### src/rtl/mul16_accumulator.sv
// mul16_accumulator: accumulates the 32-bit products of a LATENCY-deep
// pipelined 16x16 multiplier into an ACC_W-bit sum and returns each sum
// through a valid/ready handshake.
// Build option: define MUL16ACC_SAT_EN to clamp the accumulator on overflow
// (the default build wraps modulo 2^ACC_W). res_ovf is set in both builds.
// ACC_W must be at least 33 so that a sign-extended product always fits.

module mul16_accumulator #(
   parameter int unsigned LATENCY = 4,
   parameter int unsigned ACC_W   = 40,
   parameter int unsigned CNT_W   = 16
) (
   input  logic              clk,
   input  logic              rst_n,
   input  logic              issue_valid,
   output logic              issue_ready,
   input  logic              issue_last,
   input  logic              issue_signed,
   input  logic [31:0]       product,
   output logic              res_valid,
   input  logic              res_ready,
   output logic [ACC_W-1:0]  res_data,
   output logic [CNT_W-1:0]  res_count,
   output logic              res_ovf
);

   localparam int unsigned EXT_W = ACC_W - 32;

`ifdef MUL16ACC_SAT_EN
   localparam logic [ACC_W-1:0] SMAX = {1'b0, {(ACC_W-1){1'b1}}};
   localparam logic [ACC_W-1:0] SMIN = {1'b1, {(ACC_W-1){1'b0}}};
`endif

   // Tag delay line, stage LATENCY-1 is the head.
   logic [LATENCY-1:0] vld_q, vld_d;
   logic [LATENCY-1:0] lst_q, lst_d;
   logic [LATENCY-1:0] sgn_q, sgn_d;

   // Running accumulation; cnt_q == 0 marks that the next beat is a first beat.
   logic [ACC_W-1:0]   acc_q, acc_d;
   logic [CNT_W-1:0]   cnt_q, cnt_d;
   logic               ovf_q, ovf_d;

   // Result holding registers.
   logic               res_valid_q, res_valid_d;
   logic [ACC_W-1:0]   res_data_q, res_data_d;
   logic [CNT_W-1:0]   res_count_q, res_count_d;
   logic               res_ovf_q, res_ovf_d;

   logic               last_in_flight_c;
   logic               accept_c;
   logic               head_vld_c, head_lst_c, head_sgn_c;
   logic [ACC_W-1:0]   ext_c;
   logic [ACC_W:0]     sum_c;
   logic               ovf_signed_c, ovf_beat_c;
   logic [ACC_W-1:0]   acc_nx_c;
   logic [CNT_W-1:0]   cnt_nx_c;
   logic               ovf_nx_c;

   // Issue backpressure: block while a last beat is in flight or a result is unread.
   always_comb begin
      last_in_flight_c = |(vld_q & lst_q);
      issue_ready      = rst_n && !last_in_flight_c && !(res_valid_q && !res_ready);
      accept_c         = issue_valid && issue_ready;
   end

   // Tag pipe advance; a non-accepted cycle enters a bubble.
   always_comb begin
      vld_d    = '0;
      lst_d    = '0;
      sgn_d    = '0;
      vld_d[0] = accept_c;
      lst_d[0] = accept_c & issue_last;
      sgn_d[0] = accept_c & issue_signed;
      for (int i = 1; i < int'(LATENCY); i++) begin
         vld_d[i] = vld_q[i-1];
         lst_d[i] = lst_q[i-1];
         sgn_d[i] = sgn_q[i-1];
      end
   end

   // Extend the head product, add it and flag overflow according to its signedness.
   always_comb begin
      head_vld_c   = vld_q[LATENCY-1];
      head_lst_c   = lst_q[LATENCY-1];
      head_sgn_c   = sgn_q[LATENCY-1];
      ext_c        = {{EXT_W{head_sgn_c & product[31]}}, product};
      sum_c        = {1'b0, acc_q} + {1'b0, ext_c};
      ovf_signed_c = (acc_q[ACC_W-1] == ext_c[ACC_W-1]) &&
                     (sum_c[ACC_W-1] != acc_q[ACC_W-1]);
      ovf_beat_c   = head_sgn_c ? ovf_signed_c : sum_c[ACC_W];

      acc_nx_c = acc_q;
      cnt_nx_c = cnt_q;
      ovf_nx_c = ovf_q;
      if (cnt_q == '0) begin
         acc_nx_c = ext_c;
         cnt_nx_c = CNT_W'(1);
         ovf_nx_c = 1'b0;
      end else begin
`ifdef MUL16ACC_SAT_EN
         if (ovf_beat_c) begin
            if (head_sgn_c) begin
               acc_nx_c = acc_q[ACC_W-1] ? SMIN : SMAX;
            end else begin
               acc_nx_c = '1;
            end
         end else begin
            acc_nx_c = sum_c[ACC_W-1:0];
         end
`else
         acc_nx_c = sum_c[ACC_W-1:0];
`endif
         cnt_nx_c = (&cnt_q) ? cnt_q : cnt_q + CNT_W'(1);
         ovf_nx_c = ovf_q | ovf_beat_c;
      end
   end

   // Next accumulator and result state; a landing last publishes the sum.
   always_comb begin
      acc_d       = acc_q;
      cnt_d       = cnt_q;
      ovf_d       = ovf_q;
      res_valid_d = res_valid_q;
      res_data_d  = res_data_q;
      res_count_d = res_count_q;
      res_ovf_d   = res_ovf_q;

      if (res_valid_q && res_ready) begin
         res_valid_d = 1'b0;
      end

      if (head_vld_c) begin
         acc_d = acc_nx_c;
         cnt_d = cnt_nx_c;
         ovf_d = ovf_nx_c;
         if (head_lst_c) begin
            cnt_d       = '0;
            res_valid_d = 1'b1;
            res_data_d  = acc_nx_c;
            res_count_d = cnt_nx_c;
            res_ovf_d   = ovf_nx_c;
         end
      end
   end

   // State registers with synchronous active-low reset.
   always_ff @(posedge clk) begin
      if (!rst_n) begin
         vld_q       <= '0;
         lst_q       <= '0;
         sgn_q       <= '0;
         acc_q       <= '0;
         cnt_q       <= '0;
         ovf_q       <= 1'b0;
         res_valid_q <= 1'b0;
         res_data_q  <= '0;
         res_count_q <= '0;
         res_ovf_q   <= 1'b0;
      end else begin
         vld_q       <= vld_d;
         lst_q       <= lst_d;
         sgn_q       <= sgn_d;
         acc_q       <= acc_d;
         cnt_q       <= cnt_d;
         ovf_q       <= ovf_d;
         res_valid_q <= res_valid_d;
         res_data_q  <= res_data_d;
         res_count_q <= res_count_d;
         res_ovf_q   <= res_ovf_d;
      end
   end

   assign res_valid = res_valid_q;
   assign res_data  = res_data_q;
   assign res_count = res_count_q;
   assign res_ovf   = res_ovf_q;

endmodule

### config.mk
export PLATFORM = asap7
export DESIGN_NAME = mul16_accumulator
export DESIGN_NICKNAME = d
export VERILOG_FILES = /design/src/rtl/mul16_accumulator.sv
export SDC_FILE = /design/constraint.sdc
export NUM_CORES = 1
export LEC_CHECK = 0
export BUFFER_PORTS_ARGS = -buffer_cell BUFx2_ASAP7_75t_R
export CAP_MARGIN = 20
export CORE_UTILIZATION = 62
export CORNER = WC
export DETAILED_ROUTE_END_ITERATION = 8
export HOLD_SLACK_MARGIN = 8.0
export PLACE_DENSITY = 0.84
export SLEW_MARGIN = 5
export SYNTH_ARGS = -nofsm -noshare
export SYNTH_HDL_FRONTEND = slang
export SYNTH_SLANG_ARGS = --single-unit
### constraint.sdc
# times in ps, capacitances in fF
create_clock -name clk -period 720 [get_ports clk]
set_input_delay 108 -clock clk [delete_from_list [all_inputs] [get_ports clk]]
set_output_delay 108 -clock clk [all_outputs]
set_load 0.5 [all_outputs]
==> impl_metrics.tcl, run 1 <==
set metrics [dict create \
    fin_worst_skew_ps 12.0 \
    clk_root_buffer_cell "BUFx4_ASAP7_75t_R" \
    cts_post_setup_buffers_inserted 0 \
    die_y_um 17.9 \
    postSynth.asyncResetShare_pct 0 \
    finalCritPeriodShare_pct 93.8 \
    drt.antenna.violating_nets 0 \
    run_status "complete, no violations" \
    syn_inst 1349 \
    nFillCells 1310 \
    initialDrtViolationCount 351 \
    synth_top_area_cell "DFFHQNx1_ASAP7_75t_R" \
    synth.top_cell.area_share_pct 23.5 \
    endpoint_kind "flip-flop" \
    power.density_cell_area_nw_per_um2 2440 \
    worst_hold_path_type "in -> reg" \
    layout.core_utilization_pct 67.0 \
    cts_tree "done" \
    grtUsageTotal_pct 12.5 \
    number_of_port_buffers 96 \
    worstPathRequired_ps 839 \
    ys.warnings.count 1 \
    worst_ir_drop_vdd_mv 1.46 \
    grt_max_degree 95 \
    die_area_um2 322 \
    n_antenna_cell 0 \
    synthesis.area_per_instance_um2 0.117 \
    yosysSeqAreaShare_pct 23.5 \
    ys_types 46 \
    timing.final.crit_period_ps 675 \
    endpoint_arrival_time_on_the_critical_path_ps 794 \
    most-common-layout-cells "INVx1_ASAP7_75t_R (143), DFFHQNx1_ASAP7_75t_R (126), BUFx2_ASAP7_75t_R (116)" \
    drtPass1Iterations 4 \
    worst_relative_slew_slack_pct 32.5 \
    drive_above_1_share_pct 43.3 \
    finalMaxSlewViolations 0 \
    first_global_vias 10800 \
    max_clock_freq_mhz 1480 \
    cts.sinks 127 \
    least_margin_pin_slew_ps 216 \
    clkTransAtPathRegs_ps 27 \
    grt_overflow_total 0 \
    clockBufferDepth 2 \
    ys_ff_latch 127 \
    wire_per_inst_um 2.29 \
    die_w_um 17.9 \
    setup-violations-final 0 \
    io_pins 97 \
    worst_setup_path_start_kind "flip-flop" \
    crit_fanout 3 \
    areaGrowthSynthToFinish_pct 5.72 \
    layout_commonest_cell "INVx1_ASAP7_75t_R" \
    power.static_leakage_nw 2410 \
    grt_pass1_wl_um 5320 \
    ys_top_cells_by_area "DFFHQNx1_ASAP7_75t_R (24%), XNOR2x2_ASAP7_75t_R (7.6%), OA211x2_ASAP7_75t_R (6.9%)" \
    routed-via-count 12300 \
    finalWeightedCongestion 0.590 \
    cts_made_buffers 17 \
    nNetsFinal 1391 \
    final_hold_viol_count 0 \
    ys_dominant_reg_cell "DFFHQNx1_ASAP7_75t_R" \
    maxCapViolCount 0 \
    rows 58 \
    timing.setup.tns_ps 0 \
    mappedNetlistNets 1388 \
    clk-insertion-delay-late_ps 129 \
    netlist_area_um2 158 \
    dp_hpwl_um 2440 \
    htreeDepth 4 \
    via_count_normalized_by_instance_count 8.32 \
    routed_wirelength_um 3390 \
    setup.worst_path.class "reg -> reg" \
    detail_route.drc_violations 0 \
    grt_setup_unrepaired "no" \
    core-area_um2 249 \
    starting_density_of_the_core_pct 63.4 \
]
[layout make-up]
cell class	instances	area (um^2)	share of cell area, %
multi-input combinational	935	103	61.9
sequential	127	37.1	22.2
tap	116	3.38	2.03
clock buffer	17	3.37	2.02
clock inverter	15	3.89	2.34
inverter	148	6.55	3.93
timing repair buffer	123	9.23	5.54
[worst paths after layout]
path | start | end | slack [ps] | cells after the start
min reg2reg | vld_q[2] | vld_q[3] | 74 | 1
max reg2reg | acc_q[0] | ovf_q | 45 | 12
max | acc_q[0] | ovf_q | 45 | 12
min | res_ready | res_valid | 29 | 3
[timing repair]
action,in CTS,in global routing
endpoints found under the hold margin,2,1
hold buffers,4,1
gates resized for setup,0,0
[sequential cells by signal (all words and copies together) (netlist names)]
signal,count
acc_q,40
cnt_q,16
lst_q,4
ovf_q,1
res_count,16
res_data,40
res_ovf,1
res_valid,1
sgn_q,4
vld_q,4
[stage by stage]
| stage | cells | setup slack (ps) | area [um^2] | power, mW | hold WS (ps) |
|---|---|---|---|---|---|
| final | 1481 | 45.0 | 167 | 0.407 | 29.0 |
| after global routing | 1481 | 25.5 | 167 | 0.416 | 22.7 |
| after CTS | 1480 | 46.2 | 167 | 0.407 | 11.8 |
| after detailed placement | 1444 | 19.6 | 159 | 0.229 | 74.0 |
| after global placement | 1444 | 28.4 | 159 | 0.228 | 71.7 |
| after floorplan | 1349 | 66.2 | 158 | 0.221 | 71.7 |
[power breakdown]
part	total, mW	switching, mW	internal, mW
combinational	0.0549	0.0302	0.0227
clock	0.183	0.0912	0.0915
sequential	0.169	0.00225	0.167
[per-layer routing]
layer  up-vias  GRT usage [%]  wire [um]
M7           -              0          0
M6           0              0          0
M5           0           2.33         76
M4          99           3.13        405
M3         887           25.7       1680
M2        6627           29.6       1220
M1        4707              -          -
[synthesized netlist by cell type, types with 12 or more instances]
| cell type | n |
|---|---|
| NOR2x1_ASAP7_75t_R | 40 |
| BUFx2_ASAP7_75t_R | 125 |
| AND4x1_ASAP7_75t_R | 28 |
| OR2x2_ASAP7_75t_R | 24 |
| OR3x1_ASAP7_75t_R | 42 |
| XNOR2x2_ASAP7_75t_R | 75 |
| AO22x1_ASAP7_75t_R | 16 |
| OR4x1_ASAP7_75t_R | 43 |
| AND5x1_ASAP7_75t_R | 17 |
| AO221x1_ASAP7_75t_R | 14 |
| OAI21x1_ASAP7_75t_R | 27 |
| AO21x1_ASAP7_75t_R | 57 |
| NAND2x1_ASAP7_75t_R | 83 |
| OA211x2_ASAP7_75t_R | 93 |
| OA31x2_ASAP7_75t_R | 12 |
| AOI21x1_ASAP7_75t_R | 23 |
| INVx1_ASAP7_75t_R | 145 |
| AND3x1_ASAP7_75t_R | 65 |
| AND2x2_ASAP7_75t_R | 103 |
| OA21x2_ASAP7_75t_R | 94 |
| DFFHQNx1_ASAP7_75t_R | 127 |
[worst max-delay path, stage by stage, from the launching register on]
cell	delay, ps
DFFHQNx1_ASAP7_75t_R	91
INVx1_ASAP7_75t_R	21
AND2x2_ASAP7_75t_R	35
FAx1_ASAP7_75t_R	56
INVx1_ASAP7_75t_R	24
OA211x2_ASAP7_75t_R	66
OA31x2_ASAP7_75t_R	47
OR3x1_ASAP7_75t_R	54
AND4x1_ASAP7_75t_R	30
OR5x1_ASAP7_75t_R	88
AND5x1_ASAP7_75t_R	45
OR4x1_ASAP7_75t_R	59
AO32x1_ASAP7_75t_R	48
[logic make-up (layout without fill, tap and decap cells)]
group	count (synthesis)	count (layout)	synth area share (%)
simple gates	465	465	27.4
flops	127	127	23.5
xor+xnor	80	80	8.17
fa+ha+maj	9	9	0.796
compound gates	381	381	29.0
buf+inv	287	303	11.1
(Power assumes the default switching activity.)
==> run 2, diff against run 1 <==
Settings changed: MAX_ROUTING_LAYER set to M5.
==> run 2 against run 1 <==
  * Global-route usage rose by 3.8 points
  * Sequential power barely moved
  * Register-to-register slack got worse by 2 ps
  * Combinational power barely moved
  * Highest routed layer unchanged
==> impl_metrics.tcl, run 2 (synthesis gave the netlist of run 1 again) <==
set metrics [dict create \
    hold_ws_ps 33.0 \
    number_of_port_buffers 96 \
    routed-via-count 12100 \
    die_y_um 17.9 \
    starting_density_of_the_core_pct 63.4 \
    layout.core_utilization_pct 67.2 \
    route.m3.wl_um 1730 \
    m2Wirelength_um 1220 \
    layout_commonest_cell "INVx1_ASAP7_75t_R" \
    cpMaxStageDelayCell "DFFHQNx1_ASAP7_75t_R" \
    cp_common_cell "INVx1_ASAP7_75t_R" \
    grt_setup_unrepaired "no" \
    worst-r2r-setup-slack_ps 43 \
    placed_inst_area_um2 159 \
    critical_path.max_stage_delay_ps 90 \
    timing.setup.tns_ps 0 \
    areaGrowthSynthToFinish_pct 6.10 \
    die_area_um2 322 \
    least_margin_pin_slew_ps 232 \
    grtUsageTotal_pct 16.4 \
    dp_hpwl_um 2470 \
    n_antenna_cell 0 \
    worst_ir_drop_vdd_mv 1.36 \
    maxCapViolCount 0 \
    crit-reg2reg-capture "res_ovf" \
    clk-insertion-delay-late_ps 128 \
    area_taken_by_multi_input_logic_gates_um2 103 \
    detail_route.drc_violations 0 \
    io_pins 97 \
    finalMaxSlewViolations 0 \
    cts_post_setup_buffers_inserted 0 \
    grt_overflow_total 0 \
    final_hold_viol_count 0 \
    setup-violations-final 0 \
    crit_fanout 3 \
    setup.worst_path.class "reg -> reg" \
    grt_max_degree 77 \
    drtPass1Iterations 4 \
    finalCritPeriodShare_pct 94.0 \
    via_count_normalized_by_instance_count 8.17 \
    timing.final.crit_period_ps 677 \
    cts_hold_buf 4 \
    worst_r2r_startpoint "acc_q[0]" \
    grt_pass1_wl_um 5340 \
    worst-path-buf-inv 2 \
    drt.antenna.violating_nets 0 \
    endpoint_kind "flip-flop" \
    cts_made_buffers 17 \
    crit_end "res_ovf" \
    htreeDepth 4 \
    initialDrtViolationCount 340 \
    power.static_leakage_nw 2420 \
    clockBufferDepth 2 \
    rows 58 \
    cts_tree "done" \
    drive_above_1_share_pct 43.4 \
    worstPathRequired_ps 834 \
    first_global_vias 11000 \
    timing.critical_path.max_delay_family "simple AND/OR/NAND/NOR gates" \
    most-common-layout-cells "INVx1_ASAP7_75t_R (143), DFFHQNx1_ASAP7_75t_R (126), BUFx2_ASAP7_75t_R (119)" \
    core-area_um2 249 \
    reg2reg_depth 12 \
    worst_relative_slew_slack_pct 27.4 \
    routed_wirelength_um 3380 \
    seqCellArea_um2 37.1 \
    nNetsFinal 1393 \
    nFillCells 1274 \
    fin_worst_skew_ps 10.5 \
    route.m4.wl_um 362 \
    finalWeightedCongestion 0.671 \
    die_w_um 17.9 \
    worst_setup_path_start_kind "flip-flop" \
    crit_path_start "acc_q[0]" \
    cp_cell_sequence "INVx1 > AND2x2 > FAx1 > INVx1 > OA211x2 > OA31x2 > OR3x1 > AND4x1 > OR5x1 > AND5x1 > OR4x1 > AO32x1" \
    wire_per_inst_um 2.28 \
    power.density_cell_area_nw_per_um2 2480 \
    cts_resized 0 \
    clkTransAtPathRegs_ps 27 \
    stdcell_area_um2 167 \
    endpoint_arrival_time_on_the_critical_path_ps 791 \
    cp_num_cells 12 \
    max_clock_freq_mhz 1480 \
    cts.sinks 127 \
    run_status "complete, no violations" \
    worst_hold_path_type "in -> reg" \
    clk_root_buffer_cell "BUFx4_ASAP7_75t_R" \
]
-- run 2: area by class of cell --
cell class,instances,area share [%]
Multi-Input combinational cell,935,61.7
Timing Repair Buffer,125,5.60
Sequential cell,127,22.2
Clock buffer,18,2.28
Clock inverter,14,2.35
Inverter,148,3.92
Tap cell,116,2.02
-- run 2: where the power goes --
group	switching (mW)	internal [mW]
sequential	0.00227	0.167
clock	0.0900	0.101
combinational	0.0300	0.0226
total	0.122	0.290
-- run 2: layer usage --
layer | vias up | share of wire, % | track usage [%]
M5 | 0 | 2.1 | 2.49
M2 | 6522 | 36 | 28.9
M3 | 786 | 51 | 26.8
M7 | - | 0 | -
M6 | 0 | 0 | -
M4 | 95 | 11 | 2.50
M1 | 4712 | - | -
-- run 2: worst min path at each step --
| stage | endpoint | slack (ps) | depth (start not counted) | startpoint |
|---|---|---|---|---|
| after CTS | vld_q[0] | 11 | 2 | issue_valid |
| final | res_valid | 33 | 3 | res_ready |
| after global placement | sgn_q[2] | 72 | 1 | sgn_q[1] |
| after floorplan | sgn_q[1] | 72 | 1 | sgn_q[0] |
| after global routing | res_valid | 27 | 3 | res_ready |
| after detailed placement | sgn_q[2] | 72 | 1 | sgn_q[1] |
-- run 2: through the flow --
stage,cells,total power [mW],setup WS [ps]
global placement,1446,0.228,28.9
floorplan,1349,0.221,66.2
detailed placement,1446,0.229,22.1
CTS,1482,0.415,45.2
global route,1483,0.424,27.2
finish,1483,0.415,43.0
-- run 2: worst min-delay path: stages --
cell and delay [ps]:
BUFx2_ASAP7_75t_R 23, NOR2x1_ASAP7_75t_R 13, OA21x2_ASAP7_75t_R 35
==> run 3, diff against run 2 <==
==> constraint.sdc (replaced) <==
# times in ps, capacitances in fF
create_clock -name clk -period 720 [get_ports clk]
set_input_delay 72 -clock clk [delete_from_list [all_inputs] [get_ports clk]]
set_output_delay 72 -clock clk [all_outputs]
set_load 0.5 [all_outputs]
==> run 3 against run 2 <==
  * Via count up 0.71%
  * Cell count up 0.61%
  * Utilization up 0.12 points
  * Global-route usage down 0.057 points
  * Power about the same
  * Non-clock buffer count up 9
  * Setup slack worse by 2.4 ps
  * Hold slack worse by 16 ps
  * Highest routed layer unchanged
==> impl_metrics.tcl, run 3 (synthesis gave the netlist of run 1 again) <==
set metrics [dict create \
    run_status "complete, no violations" \
    drt.antenna.violating_nets 0 \
    clockBufferDepth 2 \
    final_hold_viol_count 0 \
    layout.core_utilization_pct 67.4 \
    die_y_um 17.9 \
    grt_pass1_wl_um 5330 \
    htreeDepth 4 \
    maxCapViolCount 0 \
    timing.final.crit_period_ps 679 \
    grtUsageTotal_pct 16.3 \
    number_of_port_buffers 96 \
    least_margin_pin_slew_ps 265 \
    grt_overflow_total 0 \
    finalCritPeriodShare_pct 94.4 \
    most-common-layout-cells "INVx1_ASAP7_75t_R (143), BUFx2_ASAP7_75t_R (128), DFFHQNx1_ASAP7_75t_R (126)" \
    finalWeightedCongestion 0.692 \
    endpoint_kind "flip-flop" \
    clk_root_buffer_cell "BUFx4_ASAP7_75t_R" \
    drtPass1Iterations 6 \
    first_global_vias 11000 \
    grt.busiest_layer "M2" \
    setup.worst_path.class "reg -> reg" \
    wire_per_inst_um 2.26 \
    cts_resized 0 \
    grt_use_m3_pct 26.7 \
    critical_path.max_stage_delay_ps 90 \
    power.static_leakage_nw 2420 \
    clkTransAtPathRegs_ps 27 \
    route.m3.wl_um 1720 \
    stdcell_area_um2 167 \
    cts_post_setup_buffers_inserted 0 \
    max_clock_freq_mhz 1470 \
    cp_cell_sequence "INVx1 > AND2x2 > FAx1 > INVx1 > OA211x2 > OA31x2 > OR3x1 > AND4x1 > OR5x1 > AND5x1 > OR4x1 > AO32x1" \
    endpoint_arrival_time_on_the_critical_path_ps 794 \
    grtUsagem2_pct 28.7 \
    cpMaxStageDelayCell "DFFHQNx1_ASAP7_75t_R" \
    drive_above_1_share_pct 43.8 \
    grt.m4_usage_pct 2.72 \
    clk-insertion-delay-late_ps 127 \
    power.density_cell_area_nw_per_um2 2480 \
    die_area_um2 322 \
    grt_max_degree 62 \
    nNetsFinal 1402 \
    io_pins 97 \
    area_taken_by_multi_input_logic_gates_um2 103 \
    cts_tree "done" \
    fin_worst_skew_ps 9.96 \
    detail_route.drc_violations 0 \
    worst_hold_path_type "in -> reg" \
    nFillCells 1262 \
    dp_hpwl_um 2480 \
    timing.setup.tns_ps 0 \
    n_antenna_cell 0 \
    routed-via-count 12200 \
    via_count_normalized_by_instance_count 8.18 \
    cts.sinks 127 \
    core-area_um2 249 \
    route.m4.wl_um 364 \
    cp_common_cell "INVx1_ASAP7_75t_R" \
    crit_fanout 3 \
    areaGrowthSynthToFinish_pct 6.28 \
    routed_wirelength_um 3370 \
    placed_cells_incl_taps 1449 \
    report.power.total_mw 0.415 \
    initialDrtViolationCount 394 \
    worst_setup_path_start_kind "flip-flop" \
    cts_made_buffers 17 \
    m2Wirelength_um 1210 \
    starting_density_of_the_core_pct 63.4 \
    finish.cell_count_without_fillers 1492 \
    timing.critical_path.max_delay_family "simple AND/OR/NAND/NOR gates" \
    worstPathRequired_ps 835 \
    grt_setup_unrepaired "no" \
    layout_commonest_cell "INVx1_ASAP7_75t_R" \
    placed_inst_area_um2 159 \
    die_w_um 17.9 \
    setup-violations-final 0 \
    worst_ir_drop_vdd_mv 1.42 \
    worst_relative_slew_slack_pct 17.2 \
    seqCellArea_um2 37.1 \
    finalMaxSlewViolations 0 \
    rows 58 \
    worst-path-buf-inv 2 \
]
run 3: cell types whose count changed in the layout (fill, tap and decap cells not counted):
cell / before / now
BUFx6f_ASAP7_75t_R: 2 / 0
BUFx3_ASAP7_75t_R: 2 / 5
BUFx2_ASAP7_75t_R: 119 / 128
BUFx5_ASAP7_75t_R: 1 / 0
INVx3_ASAP7_75t_R: 1 / 0
CKINVDCx6p67_ASAP7_75t_R: 2 / 1
INVx5_ASAP7_75t_R: 0 / 2
run 3: final cells by class:
type / count / share of cell area, %
Multi-Input combinational cell: 935 / 61.6
Sequential cell: 127 / 22.1
Timing Repair Buffer: 134 / 5.89
Inverter: 148 / 3.91
Clock buffer: 18 / 2.27
Clock inverter: 14 / 2.21
Tap cell: 116 / 2.02
run 3: repair_timing:
action                                  CTS  global route
endpoints found under the hold margin     6             0
hold buffers                             11             0
endpoints found under the setup margin    0             0
run 3: per-layer routing:
| metal | share of wire, % | up-vias |
|---|---|---|
| M5 | 2.3 | 0 |
| M4 | 11 | 104 |
| M7 | 0 | - |
| M6 | 0 | 0 |
| M1 | - | 4729 |
| M3 | 51 | 858 |
| M2 | 36 | 6510 |
run 3: final timing paths:
kind,cells past startpoint,start,to,slack (ps)
max,12,acc_q[0],ovf_q,41
min,3,product[30],res_data[30],17
max reg2reg,12,acc_q[0],ovf_q,41
min reg2reg,1,sgn_q[0],sgn_q[1],67
run 3: tightest hold or removal path, stage by stage:
cell	delay (ps)
BUFx2_ASAP7_75t_R	36
AND2x2_ASAP7_75t_R	36
AOI211x1_ASAP7_75t_R	21
run 3: metrics by stage:
step	hold slack (ps)	setup slack [ps]
after floorplan	71.7	71.4
after global placement	71.8	64.2
after detailed placement	72.4	56.6
after CTS	14.0	47.4
after global routing	12.6	32.3
final	17.2	40.6
run 3: power by group:
| group | switching [mW] | internal [mW] |
|---|---|---|
| Clock | 0.0897 | 0.101 |
| Combinational | 0.0300 | 0.0231 |
| Sequential | 0.00252 | 0.167 |
| Total | 0.122 | 0.291 |
